**src/rtl/arb_pkg.sv**
```systemverilog
// Shared constants and types for the 16-requester round-robin arbiter.
// Imported by the arbiter top, its priority encoder and its bus interface.
package arb_pkg;

  localparam int N                = 16;
  localparam int IDX_W            = 4;
  localparam int MAX_HOLD_DEFAULT = 64;

  typedef enum logic {
    IDLE  = 1'b0,
    GRANT = 1'b1
  } state_e;

endpackage

```
**src/rtl/rr_arbiter16_if.sv**
```systemverilog
// Request/grant bundle between the requesters (master) and the arbiter (slave).
// gnt_idx is intended to drive the shared resource mux select directly.
interface rr_arbiter16_if;
  import arb_pkg::*;

  logic [N-1:0]     req;
  logic             done;
  logic [N-1:0]     gnt;
  logic [IDX_W-1:0] gnt_idx;
  logic             gnt_valid;
  logic             timeout;

  modport master (
    output req,
    output done,
    input  gnt,
    input  gnt_idx,
    input  gnt_valid,
    input  timeout
  );

  modport slave (
    input  req,
    input  done,
    output gnt,
    output gnt_idx,
    output gnt_valid,
    output timeout
  );

endinterface

```
**src/rtl/rr_prio_enc16.sv**
```systemverilog
// Combinational rotating priority encoder: returns the first set request bit
// at or above ptr, wrapping from 15 to 0.
module rr_prio_enc16
  import arb_pkg::*;
(
  input  logic [N-1:0]     req,
  input  logic [IDX_W-1:0] ptr,
  output logic [IDX_W-1:0] idx,
  output logic             found
);

  logic [2*N-1:0]   req_dbl;
  logic [N-1:0]     req_rot;
  logic [IDX_W-1:0] offset;

  // Rotating right by ptr puts requester ptr at bit 0, so the lowest set bit
  // is the distance from ptr; adding ptr back wraps naturally in IDX_W bits.
  always_comb begin
    req_dbl = {req, req} >> ptr;
    req_rot = req_dbl[N-1:0];
    offset  = '0;
    found   = 1'b0;
    for (int i = N - 1; i >= 0; i--) begin
      if (req_rot[i]) begin
        offset = IDX_W'(i);
        found  = 1'b1;
      end
    end
    idx = offset + ptr;
  end

endmodule

```
**src/rtl/rr_arbiter16.sv**
```systemverilog
// Sixteen-requester round-robin arbiter with registered one-hot grant,
// binary grant index, owner release via done/withdraw, and hold timeout.
module rr_arbiter16 #(
  parameter int N        = 16,
  parameter int IDX_W    = 4,
  parameter int MAX_HOLD = arb_pkg::MAX_HOLD_DEFAULT
) (
  input  logic           clk,
  input  logic           rst_n,
  rr_arbiter16_if.slave  bus
);

  localparam int HCNT_W = $clog2(MAX_HOLD + 1);

  arb_pkg::state_e   state_q, state_d;
  logic [IDX_W-1:0]  ptr_q, ptr_d;
  logic [HCNT_W-1:0] hcnt_q, hcnt_d;
  logic [N-1:0]      gnt_q, gnt_d;
  logic [IDX_W-1:0]  gnt_idx_q, gnt_idx_d;
  logic              gnt_valid_q, gnt_valid_d;
  logic              timeout_q, timeout_d;

  logic [IDX_W-1:0]  pick_idx;
  logic              pick_found;
  logic              owner_req;
  logic              hold_hit;
  logic              release_now;

  rr_prio_enc16 u_prio_enc (
    .req   (bus.req),
    .ptr   (ptr_q),
    .idx   (pick_idx),
    .found (pick_found)
  );

  always_comb begin
    owner_req   = bus.req[gnt_idx_q];
    hold_hit    = (hcnt_q == HCNT_W'(MAX_HOLD - 1));
    release_now = bus.done | ~owner_req | hold_hit;
  end

  always_ff @(posedge clk or negedge rst_n) begin
    if (!rst_n) begin
      state_q     <= arb_pkg::IDLE;
      ptr_q       <= '0;
      hcnt_q      <= '0;
      gnt_q       <= '0;
      gnt_idx_q   <= '0;
      gnt_valid_q <= 1'b0;
      timeout_q   <= 1'b0;
    end else begin
      state_q     <= state_d;
      ptr_q       <= ptr_d;
      hcnt_q      <= hcnt_d;
      gnt_q       <= gnt_d;
      gnt_idx_q   <= gnt_idx_d;
      gnt_valid_q <= gnt_valid_d;
      timeout_q   <= timeout_d;
    end
  end

  always_comb begin
    state_d = state_q;
    case (state_q)
      arb_pkg::IDLE:  if (pick_found)  state_d = arb_pkg::GRANT;
      arb_pkg::GRANT: if (release_now) state_d = arb_pkg::IDLE;
      default:                         state_d = arb_pkg::IDLE;
    endcase
  end

  // done is only looked at in GRANT, so a done overlapping the pick edge is
  // ignored; timeout flags a release caused purely by the hold limit.
  always_comb begin
    ptr_d       = ptr_q;
    hcnt_d      = hcnt_q;
    gnt_d       = gnt_q;
    gnt_idx_d   = gnt_idx_q;
    gnt_valid_d = gnt_valid_q;
    timeout_d   = 1'b0;
    case (state_q)
      arb_pkg::IDLE: begin
        if (pick_found) begin
          gnt_d       = N'(1) << pick_idx;
          gnt_idx_d   = pick_idx;
          gnt_valid_d = 1'b1;
          hcnt_d      = '0;
        end
      end
      arb_pkg::GRANT: begin
        if (release_now) begin
          gnt_d       = '0;
          gnt_valid_d = 1'b0;
          ptr_d       = gnt_idx_q + IDX_W'(1);
          timeout_d   = hold_hit & ~bus.done & owner_req;
        end else begin
          hcnt_d = hcnt_q + HCNT_W'(1);
        end
      end
      default: begin
        gnt_d       = '0;
        gnt_valid_d = 1'b0;
      end
    endcase
  end

  assign bus.gnt       = gnt_q;
  assign bus.gnt_idx   = gnt_idx_q;
  assign bus.gnt_valid = gnt_valid_q;
  assign bus.timeout   = timeout_q;

endmodule

```
**src/flat_wrapper.sv**
```systemverilog
// flat-port wrapper written by rule: the top's interface ports become plain ports
module rr_arbiter16_flat 
#(
  parameter int N        = 16,
  parameter int IDX_W    = 4,
  parameter int MAX_HOLD = arb_pkg::MAX_HOLD_DEFAULT
)
  (clk, rst_n, bus_req, bus_done, bus_gnt, bus_gnt_idx, bus_gnt_valid, bus_timeout);
  rr_arbiter16_if bus_i ();
  input  logic clk;
  input  logic rst_n;
  input wire logic [$bits(bus_i.req)-1:0] bus_req;
  input wire logic [$bits(bus_i.done)-1:0] bus_done;
  output wire logic [$bits(bus_i.gnt)-1:0] bus_gnt;
  output wire logic [$bits(bus_i.gnt_idx)-1:0] bus_gnt_idx;
  output wire logic [$bits(bus_i.gnt_valid)-1:0] bus_gnt_valid;
  output wire logic [$bits(bus_i.timeout)-1:0] bus_timeout;
  assign bus_i.req = bus_req;
  assign bus_i.done = bus_done;
  assign bus_gnt = bus_i.gnt;
  assign bus_gnt_idx = bus_i.gnt_idx;
  assign bus_gnt_valid = bus_i.gnt_valid;
  assign bus_timeout = bus_i.timeout;
  rr_arbiter16 #(.N(N), .IDX_W(IDX_W), .MAX_HOLD(MAX_HOLD)) u_core (.clk(clk), .rst_n(rst_n), .bus(bus_i));
endmodule
```
**config.mk**
```make
export PLATFORM = ihp-sg13g2
export DESIGN_NAME = rr_arbiter16_flat
export DESIGN_NICKNAME = d
export VERILOG_FILES = /design/src/rtl/arb_pkg.sv /design/src/rtl/rr_arbiter16_if.sv /design/src/rtl/rr_prio_enc16.sv /design/src/rtl/rr_arbiter16.sv /design/src/flat_wrapper.sv
export SDC_FILE = /design/constraint.sdc
export NUM_CORES = 1
export LEC_CHECK = 0
export ABC_AREA = 1
export BUFFER_PORTS_ARGS = -buffer_cell sg13g2_buf_2
export CAP_MARGIN = 20
export CORE_MARGIN = 35
export CORE_UTILIZATION = 25
export DETAILED_ROUTE_END_ITERATION = 10
export PLACE_DENSITY = 0.51
export SLEW_MARGIN = 20
export SYNTH_ARGS = -nofsm -noshare
export SYNTH_HDL_FRONTEND = slang
export SYNTH_SLANG_ARGS = --single-unit
```
**constraint.sdc**
```tcl
create_clock -name clk -period 4.9 [get_ports clk]
set_clock_uncertainty 0.1 [all_clocks]
set_input_delay 0.98 -clock clk [delete_from_list [all_inputs] [get_ports clk]]
set_output_delay 0.98 -clock clk [all_outputs]
set_load 0.01 [all_outputs]
```
After elaboration in Yosys (flattened, before gate mapping)
Cells that the tools add are included.
{ "word_totals": {"reg_bits": 34, "in_bits": 19} }
{ "classes": {"add_sub_neg": 3, "magnitude_cmp": 1, "eq_ne": 4, "n_shift": 2, "mux": 48, "bitwise_logic": 7, "n_reduce_logical": 4} }
{ "ops": {"columns": ["operator", "count"], "rows": [
  ["$mux W4", 16],
  ["$mux W16", 2],
  ["$pmux W16 S2", 1],
  ["$shr A32 B4 Y16", 1],
  ["$mux W1", 23],
  ["$shl A1 B4 Y16 const A", 1],
  ["$mux W7", 2],
  ["$pmux W7 S2", 1],
  ["$reduce_and A2 Y1", 4],
  ["$add A7 B1 Y7 const B", 1],
  ["$eq A7 B6 Y1 const B", 1],
  ["$lt A4 B5 Y1 const B", 1],
  ["$add A4 B1 Y4 const B", 1],
  ["$add A4 B4 Y4", 1],
  ["$bmux W1 S4", 1],
  ["$ne A2 B2 Y1 const B", 2],
  ["$pmux W1 S2", 2],
  ["$not A1 Y1", 3],
  ["$and A1 B1 Y1", 2],
  ["$ne A2 B1 Y1 const B", 1],
  ["$or A1 B1 Y1", 2]
]} }

Longest topological paths before layout
Gate-level depths: netlist of run 1.
{ "logic_depth": {"ltp_word": 21, "mapped_depth": 30, "mapped_depth_nobuf": 29} }

Modules after synthesis
From an unflattened synthesis of run 1, not the netlist that was laid out.
{ "hier_totals": {"cells_unflattened": 445, "hier_area_um2": 5641.0} }
{ "by_module_without_submodules": {"columns": ["mod", "n_inst", "cells_per_inst", "area_each_um2", "seq_area_each_um2"], "rows": [
  ["rr_arbiter16", 1, 231, 3394.7, 1665.6],
  ["rr_prio_enc16", 1, 214, 2246.2, 0.0]
]} }

Worst setup path before layout of run 1
OpenSTA, ideal clock, no wires.
{ "synth_timing": {"kind": "in2reg", "startpoint": "input port bus_req[15]", "endpoint": "register u_core.gnt_q[10], in the netlist u_core.bus.gnt[10]", "arrival_time_ns": 2.446, "slack_ns": 2.235, "path_stages": 21, "n_path_buf": 0, "cell_sequence": "nand2_2 -> nand3_1 -> and2_1 -> nand2_2 -> nand2_2 -> o21ai_1 -> nand2_1 -> o21ai_1 -> nand2_1 -> nand2_1 -> nand2_2 -> nand2_2 -> a21o_1 -> and2_1 -> nand4_1 -> nand2_1 -> nand2_2 -> nand3_1 -> nand2_2 -> nand2_1 -> nand2_1"} }
{ "synth_via": {"elab_chain_len": 21, "elab_cells_between_ends": 45, "classes_between": "add/sub: 1; eq/ne: 2; shift: 2; mux: 36; bitwise: 3; reduce/logical: 1"} }
{ "synth_lines": {"columns": ["item", "line", "rtl"], "rows": [
  ["start, declared", "flat_wrapper.sv:12", "input wire logic [$bits(bus_i.req)-1:0] bus_req;"],
  ["$shr A32 B4 Y16", "rr_prio_enc16.sv:19", "req_dbl = {req, req} >> ptr;"],
  ["$mux W4 (16 in a row)", "rr_prio_enc16.sv:24", "if (req_rot[i]) begin"],
  ["$add A4 B4 Y4", "rr_prio_enc16.sv:29", "idx = offset + ptr;"],
  ["$shl A1 B4 Y16", "rr_arbiter16.sv:83", "gnt_d = N'(1) << pick_idx;"],
  ["$mux W16", "rr_arbiter16.sv:82", "if (pick_found) begin"],
  ["$pmux W16 S2", "rr_arbiter16.sv:80", "case (state_q)"],
  ["end signal, assigned", "rr_arbiter16.sv:55", "gnt_q <= gnt_d;"],
  ["end, declared", "rr_arbiter16.sv:18", "logic [N-1:0] gnt_q, gnt_d;"]
]} }
Several ways; a longest one is shown, not always the timed one. The select of a mux whose other input is x is not followed.
A chain may end at the register's enable or synchronous reset.

Worst setup path after layout of run 1
{ "layout_timing": {"startpoint": "input port bus_req[1]", "endpoint": "register u_core.gnt_q[15], in the netlist u_core.bus.gnt[15]"} }
Same word-level chain as after synthesis.

==> results of run 1 <==
-- sequential cells by signal, indices dropped and copies added, names as in the netlist --
register,cells
u_core.bus.gnt_valid,1
u_core.bus.timeout,1
u_core.ptr_q,4
u_core.hcnt_q,7
u_core.state_q,1
u_core.bus.gnt,16
u_core.bus.gnt_idx,4
-- layer usage --
layer | up-vias | routed length (um) | share of wire | GRT usage
Metal1 | 1532 | - | - | -
Metal2 | 1249 | 6810 | 0.60 | 0.0903
Metal3 | 29 | 4370 | 0.38 | 0.0501
Metal4 | 0 | 209 | 0.018 | 0.000860
Metal5 | - | 0 | 0 | 0
-- power groups by stage --
stage,clock network [uW],registers [uW],logic (uW)
2_1_floorplan,0,545,805
3_3_place_gp,0,561,982
3_5_place_dp,0,563,983
4_1_cts,221,560,987
5_1_grt,235,569,1110
6_report,217,558,977
-- logic make-up (layout without fill, tap and decap cells) --
| kind of cell | after synthesis | in the layout | share of synthesized area |
|---|---|---|---|
| mux | 2 | 2 | 0.00710 |
| xor+xnor | 3 | 3 | 0.00852 |
| flops | 34 | 34 | 0.326 |
| simple gates | 285 | 285 | 0.471 |
| compound gates | 50 | 50 | 0.0908 |
| buf+inv | 42 | 109 | 0.0965 |
-- placed cells by master (no fill, tap or decap), types with 2 or more instances in the layout --
cell type,count
dfrbpq_1,34
o21ai_1,27
nand2b_1,7
xnor2_1,3
buf_8,9
nand2_1,119
and2_1,16
nor2_2,2
nor2b_1,4
nand2_2,28
nand4_1,2
nor2_1,13
buf_2,40
a21oi_1,20
buf_1,28
inv_1,29
mux2_1,2
a21o_1,3
nand3_1,91
-- worst max-delay path, delay by kind of cell --
family / cells / cell delay, ns
and+or+nand+nor: 27 / 1.79
buffers and inverters: 2 / 0.20
-- layout make-up --
type	instances	area, um2	area share
multi-input combinational	340	2950	0.526
clock inverter	6	32.7	0.00582
clock buffer	9	212	0.0378
timing repair buffer	68	566	0.101
inverter	26	185	0.0330
sequential	34	1670	0.297
-- metrics by stage --
stage / utilization / cell area [um2] / hold WS (ns)
after floorplan: - / 5110 / 0.155
after global placement: 0.269 / 5370 / 0.170
after detailed placement: 0.269 / 5370 / 0.176
after CTS: 0.282 / 5620 / 0.182
after global routing: 0.282 / 5620 / 0.206
final: 0.282 / 5620 / 0.179
-- worst paths after layout --
| check | cells past startpoint | from | to |
|---|---|---|---|
| hold reg to reg | 2 | u_core.hcnt_q[6] | u_core.hcnt_q[6] |
| max in group asynchronous | 3 | rst_n | u_core.ptr_q[2] |
| setup / recovery | 29 | bus_req[1] | u_core.bus.gnt[15] |
| hold / removal | 2 | u_core.hcnt_q[6] | u_core.hcnt_q[6] |
| min in group asynchronous | 1 | rst_n | u_core.bus.gnt[5] |
| setup reg to reg | 31 | u_core.ptr_q[0] | u_core.bus.gnt[15] |
-- synth_stat cells (all sizes together) (2+ instances only) --
cell type	number	area [um2]
a21oi	20	181
nor2b	4	36.3
buf	16	308
nor2	15	116
o21ai	27	245
nand2b	7	63.5
nand4	2	21.8
dfrbpq	34	1670
a21o	3	38.1
and2	17	156
nand2	147	1170
xnor2	3	43.5
mux2	2	36.3
nand3	91	826
inv	26	185
==> reports/qor.txt, run 1 <==
status = finished clean
Comb power frac = 0.558
ANT nets after route = 0
Worst Slack Setup Final = 1.89 ns
critical path arrival = 2.97 ns
Psw = 750 uW
RSZ-0062 raised after global routing = false
leakage power = 0.914 uW
Worst path slowest cell = nand4_1
Layout Area Growth over Synthesis = 9.83%
CP Launch Type = input port
TritonCTS clock tree = built
Inst Count DP = 468
Yosys Warn Count = 1
DR iter-0 viols = 104
cells after synthesis = 416
CTS buffer count = 9
worst stage delay on the critical path = 0.16 ns
vias in the first global route = 2,862
worst path required time = 4.85 ns
overall power = 1750 uW
pwr dens = 312 mW/mm2
crit path time final = 3.01 ns
f_max = 332 MHz
total grt overflow = 0
Post-CTS Setup Inserts = 0
Setup-failing EPs final = 0
dpl ws = 1.74 ns
Reg clk slew, reported paths = 0.03 ns
drt via density = 5.82
fin. max-slew vios = 0
aggregate global-route resource usage = 0.0343
largest net degree at the start of global routing = 9
fin cells = 483
Sequential Power Share = 0.319
CTS HTree Levels = 3
post-synth cell types = 26
core area = 0.0199 mm2
Hold Crit Class = reg -> reg
final hold vios = 0
R2R Setup Slk = 1.98 ns
Worst path most repeated cell = nand2_1
WL final = 11,400 um
switch share = 0.428
critical path class = in -> reg
NumNets Final = 498
Final Wtd Congestion = 0.468
drt wl/cell = 23.6 um
CP max FO = 7
Fin Setup TNS = 0 ns
period utilization = 0.615
vias post-DR = 2,810
Peak VDD IR = 5830 uV
Post-synth top flop = dfrbpq_1
first-pass GRT wire length = 18,000 um
Max-Cap Viols = 0
pins over their fanout limit = 0
clock power share = 0.124
worst-skew pair later-pin latency = 0.17 ns
initial core utilization = 0.256
cts repair resizes = 0
Crit. End Element = register
share of layout cells above drive strength 1 = 0.172
# Taps = 0
Net Count, Synth = 435
Pint = 1000 uW
CTS Hold Bufs = 0
detailed-placement wirelength estimate = 9730 um
die height = 213 um
FP Rows = 37
IO Pins = 41
Port Buffers = 40
Root Buffer = buf_8
Fillers = 1,396
Synth Cell Area = 0.00511 mm2
drt first pass iters = 4
full die area = 0.0454 mm2
CTS max path bufs = 2
slew margin rel. = 0.865
initial antenna violation count = 0
post-synthesis area per instance = 12.3 um2
number of diodes = 0
Slew @ Worst Pin = 0.339 ns
die width = 213 um
# DRC = 0
register area share after synthesis = 0.326
clk sinks = 34
Yosys reg bits = 34
No activity file was read; power rests on OpenSTA's default activity.
==> run 2: changes to the inputs <==
ABC_AREA = 0   (was 1)
PLACE_DENSITY = 0.52   (was 0.51)
clock period = 2.5 ns   (was 4.9 ns; I/O delays follow)
==> run 2 against run 1 <==
Non-clock buffer count rose by 89. First-iteration DRC count rose by 27%. Register-to-register slack got worse by 1.9 ns. Via count rose by 15%. Largest cell class unchanged. Area after synthesis rose by 21%. Clock power rose by 100%. Clock-buffer cell count did not move. Wire length rose by 26%. Power rose to 2.5 times the previous value. Hold slack got worse by 0.0053 ns. Worst setup slack got worse by 1.8 ns.
==> reports/qor.txt, run 2 <==
Inst Count DP = 499
CTS buffer count = 9
CP Buf/Inv Count = 4
Layout Area Growth over Synthesis = 14.4%
Reg clk slew, reported paths = 0.03 ns
synth cell count leaders = o21ai_1 (52), nand2_1 (44), nor2_1 (37), dfrbpq_1 (34), mux4_1 (22)
die width = 227 um
drt first pass iters = 4
Worst Slack Setup Final = 0.117 ns
aggregate global-route resource usage = 0.0362
vias post-DR = 3,224
RSZ-0062 raised after global routing = true
Slew @ Worst Pin = 0.294 ns
number of diodes = 0
CTS HTree Levels = 3
ANT nets after route = 0
area occupied by multi-input gates = 0.00371 mm2
share of layout cells above drive strength 1 = 0.189
Worst path slowest cell = mux4_1
Root Buffer = buf_8
WL final = 14,400 um
TritonCTS clock tree = built
max FFs per register = 16
area leader, netlist = dfrbpq_1
largest net degree at the start of global routing = 9
Yosys reg bits = 34
pins over their fanout limit = 0
worst stage delay on the critical path = 0.20 ns
Hold Path Depth = 1
clk sinks = 34
worst-skew pair later-pin latency = 0.17 ns
Port Buffers = 40
Crit. End Element = register
FP Rows = 40
crit path cell chain = buf_2 > buf_1 > mux4_1 > or3_1 > a221oi_1 > o21ai_1 > nand4_1 > o21ai_1 > and2_1 > a221oi_1 > buf_1 > mux2_2 > a22oi_1 > buf_2 > o21ai_1
most frequent cell after synthesis = o21ai_1
Worst path most repeated cell = o21ai_1
Worst Hold Margin = 0.173 ns
largest family of logic cells by synthesized area = multiplexers
Setup-failing EPs final = 0
stages on the worst setup path = 15
post-synth top area share = 0.269
simple-gate share of the synthesized area = 0.206
DR iter-0 viols = 132
Sequential cell area = 0.00167 mm2
initial antenna violation count = 0
vias in the first global route = 3,298
Yosys Warn Count = 1
status = finished clean
die height = 227 um
fin cells = 525
crit path time final = 2.38 ns
post-synthesis compound-gate area fraction = 0.145
NumNets Final = 540
CP Launch Type = input port
pwr dens = 630 mW/mm2
CTS max path bufs = 2
Post-synth top flop = dfrbpq_1
first-pass GRT wire length = 21,900 um
f_max = 420 MHz
dpl ws = -0.0819 ns
Fillers = 1,662
mux share of post-synthesis cell area = 0.223
total grt overflow = 0
slew margin rel. = 0.883
commonest non-fill, non-tap cell in the layout = buf_1
Synth Cell Area = 0.00619 mm2
register area share after synthesis = 0.269
# Taps = 0
commonest non-fill, non-tap cells in the layout = buf_1 (96), buf_2 (53), o21ai_1 (52)
drt wl/cell = 27.5 um
leakage power = 1.06 uW
Peak VDD IR = 9010 uV
period utilization = 0.953
core area = 0.0237 mm2
critical path class = in -> reg
post-place instance area = 0.00669 mm2
detailed-placement wirelength estimate = 12,000 um
final hold vios = 0
fin area = 0.00708 mm2
fin. max-slew vios = 0
cells after synthesis = 391
Hold Crit Class = reg -> reg
r2r worst-path depth = 15
initial core utilization = 0.261
# DRC = 0
CP max FO = 6
drt via density = 6.14
top cells by area, synth = dfrbpq_1 (27%), mux4_1 (14%), buf_8 (7.6%), o21ai_1 (7.6%), mux2_2 (5.5%)
Max-Cap Viols = 0
worst path required time = 2.45 ns
IO Pins = 41
Final Wtd Congestion = 0.500
critical path arrival = 2.33 ns
full die area = 0.0517 mm2
Net Count, Synth = 410
post-synth cell types = 35
CP top delay family = compound AO/OA/AOI/OAI gates
post-synthesis area per instance = 15.8 um2
overall power = 4460 uW
post-synthesis xor/xnor area fraction = 0.0235
-- run 2: cell types whose count changed after synthesis, sizes merged, moves of 11 or more --
cell and change:
nand3 -84, mux2 +26, buf +21, nor2 +23, nor3 +12, nand2 -103
mux4 +22, a221oi +11, o21ai +25, and2 -11
-- run 2: cell type report --
type | count | area share
sequential | 34 | 0.236
timing repair buffer | 157 | 0.189
clock inverter | 6 | 0.00461
multi-input combinational | 299 | 0.524
inverter | 20 | 0.0159
clock buffer | 9 | 0.0300
-- run 2: repair_timing --
| item | 4_1_cts | 5_1_grt |
|---|---|---|
| endpoints found under the setup margin | 6 | 18 |
| setup buffers | 0 | 11 |
| hold buffers | 0 | 0 |
| endpoints found under the hold margin | 0 | 0 |
| resized for setup | 1 | 14 |
| pin swaps | 1 | 8 |
-- run 2: worst paths after layout --
check / startpoint / to / slack, ns
setup / recovery: bus_req[8] / u_core.bus.gnt[2] / 0.12
hold / removal: u_core.hcnt_q[6] / u_core.bus.timeout / 0.17
setup reg to reg: u_core.ptr_q[3] / u_core.bus.gnt[2] / 0.12
hold reg to reg: u_core.hcnt_q[6] / u_core.bus.timeout / 0.17
max in group asynchronous: rst_n / u_core.state_q / 1.36
min in group asynchronous: rst_n / u_core.bus.gnt_valid / 0.41
-- run 2: cells by family after synthesis --
logic type | Yosys count
AND/OR/NAND/NOR | 150
AO/OA/AOI/OAI | 89
XOR/XNOR | 10
buffers and inverters | 58
multiplexers | 50
flip-flops | 34
-- run 2: per-stage QoR --
stage / utilization / TNS [ns]
2_1_floorplan: - / 0
3_3_place_gp: 0.282 / -1.12
3_5_place_dp: 0.282 / -0.991
4_1_cts: 0.292 / 0
5_1_grt: 0.298 / -0.108
6_report: 0.298 / 0
-- run 2: per-layer routing --
| metal | vias up | global-route usage | wire length, um |
|---|---|---|---|
| Metal5 | - | 0 | 0 |
| Metal4 | 0 | 0 | 322 |
| Metal3 | 53 | 0.0632 | 6910 |
| Metal2 | 1469 | 0.0835 | 7190 |
| Metal1 | 1702 | - | - |
-- run 2: power by group --
group          total [uW]  internal, uW  switching (uW)
registers            1220          1060             161
clock network         433           271             161
logic                2800          1420            1380
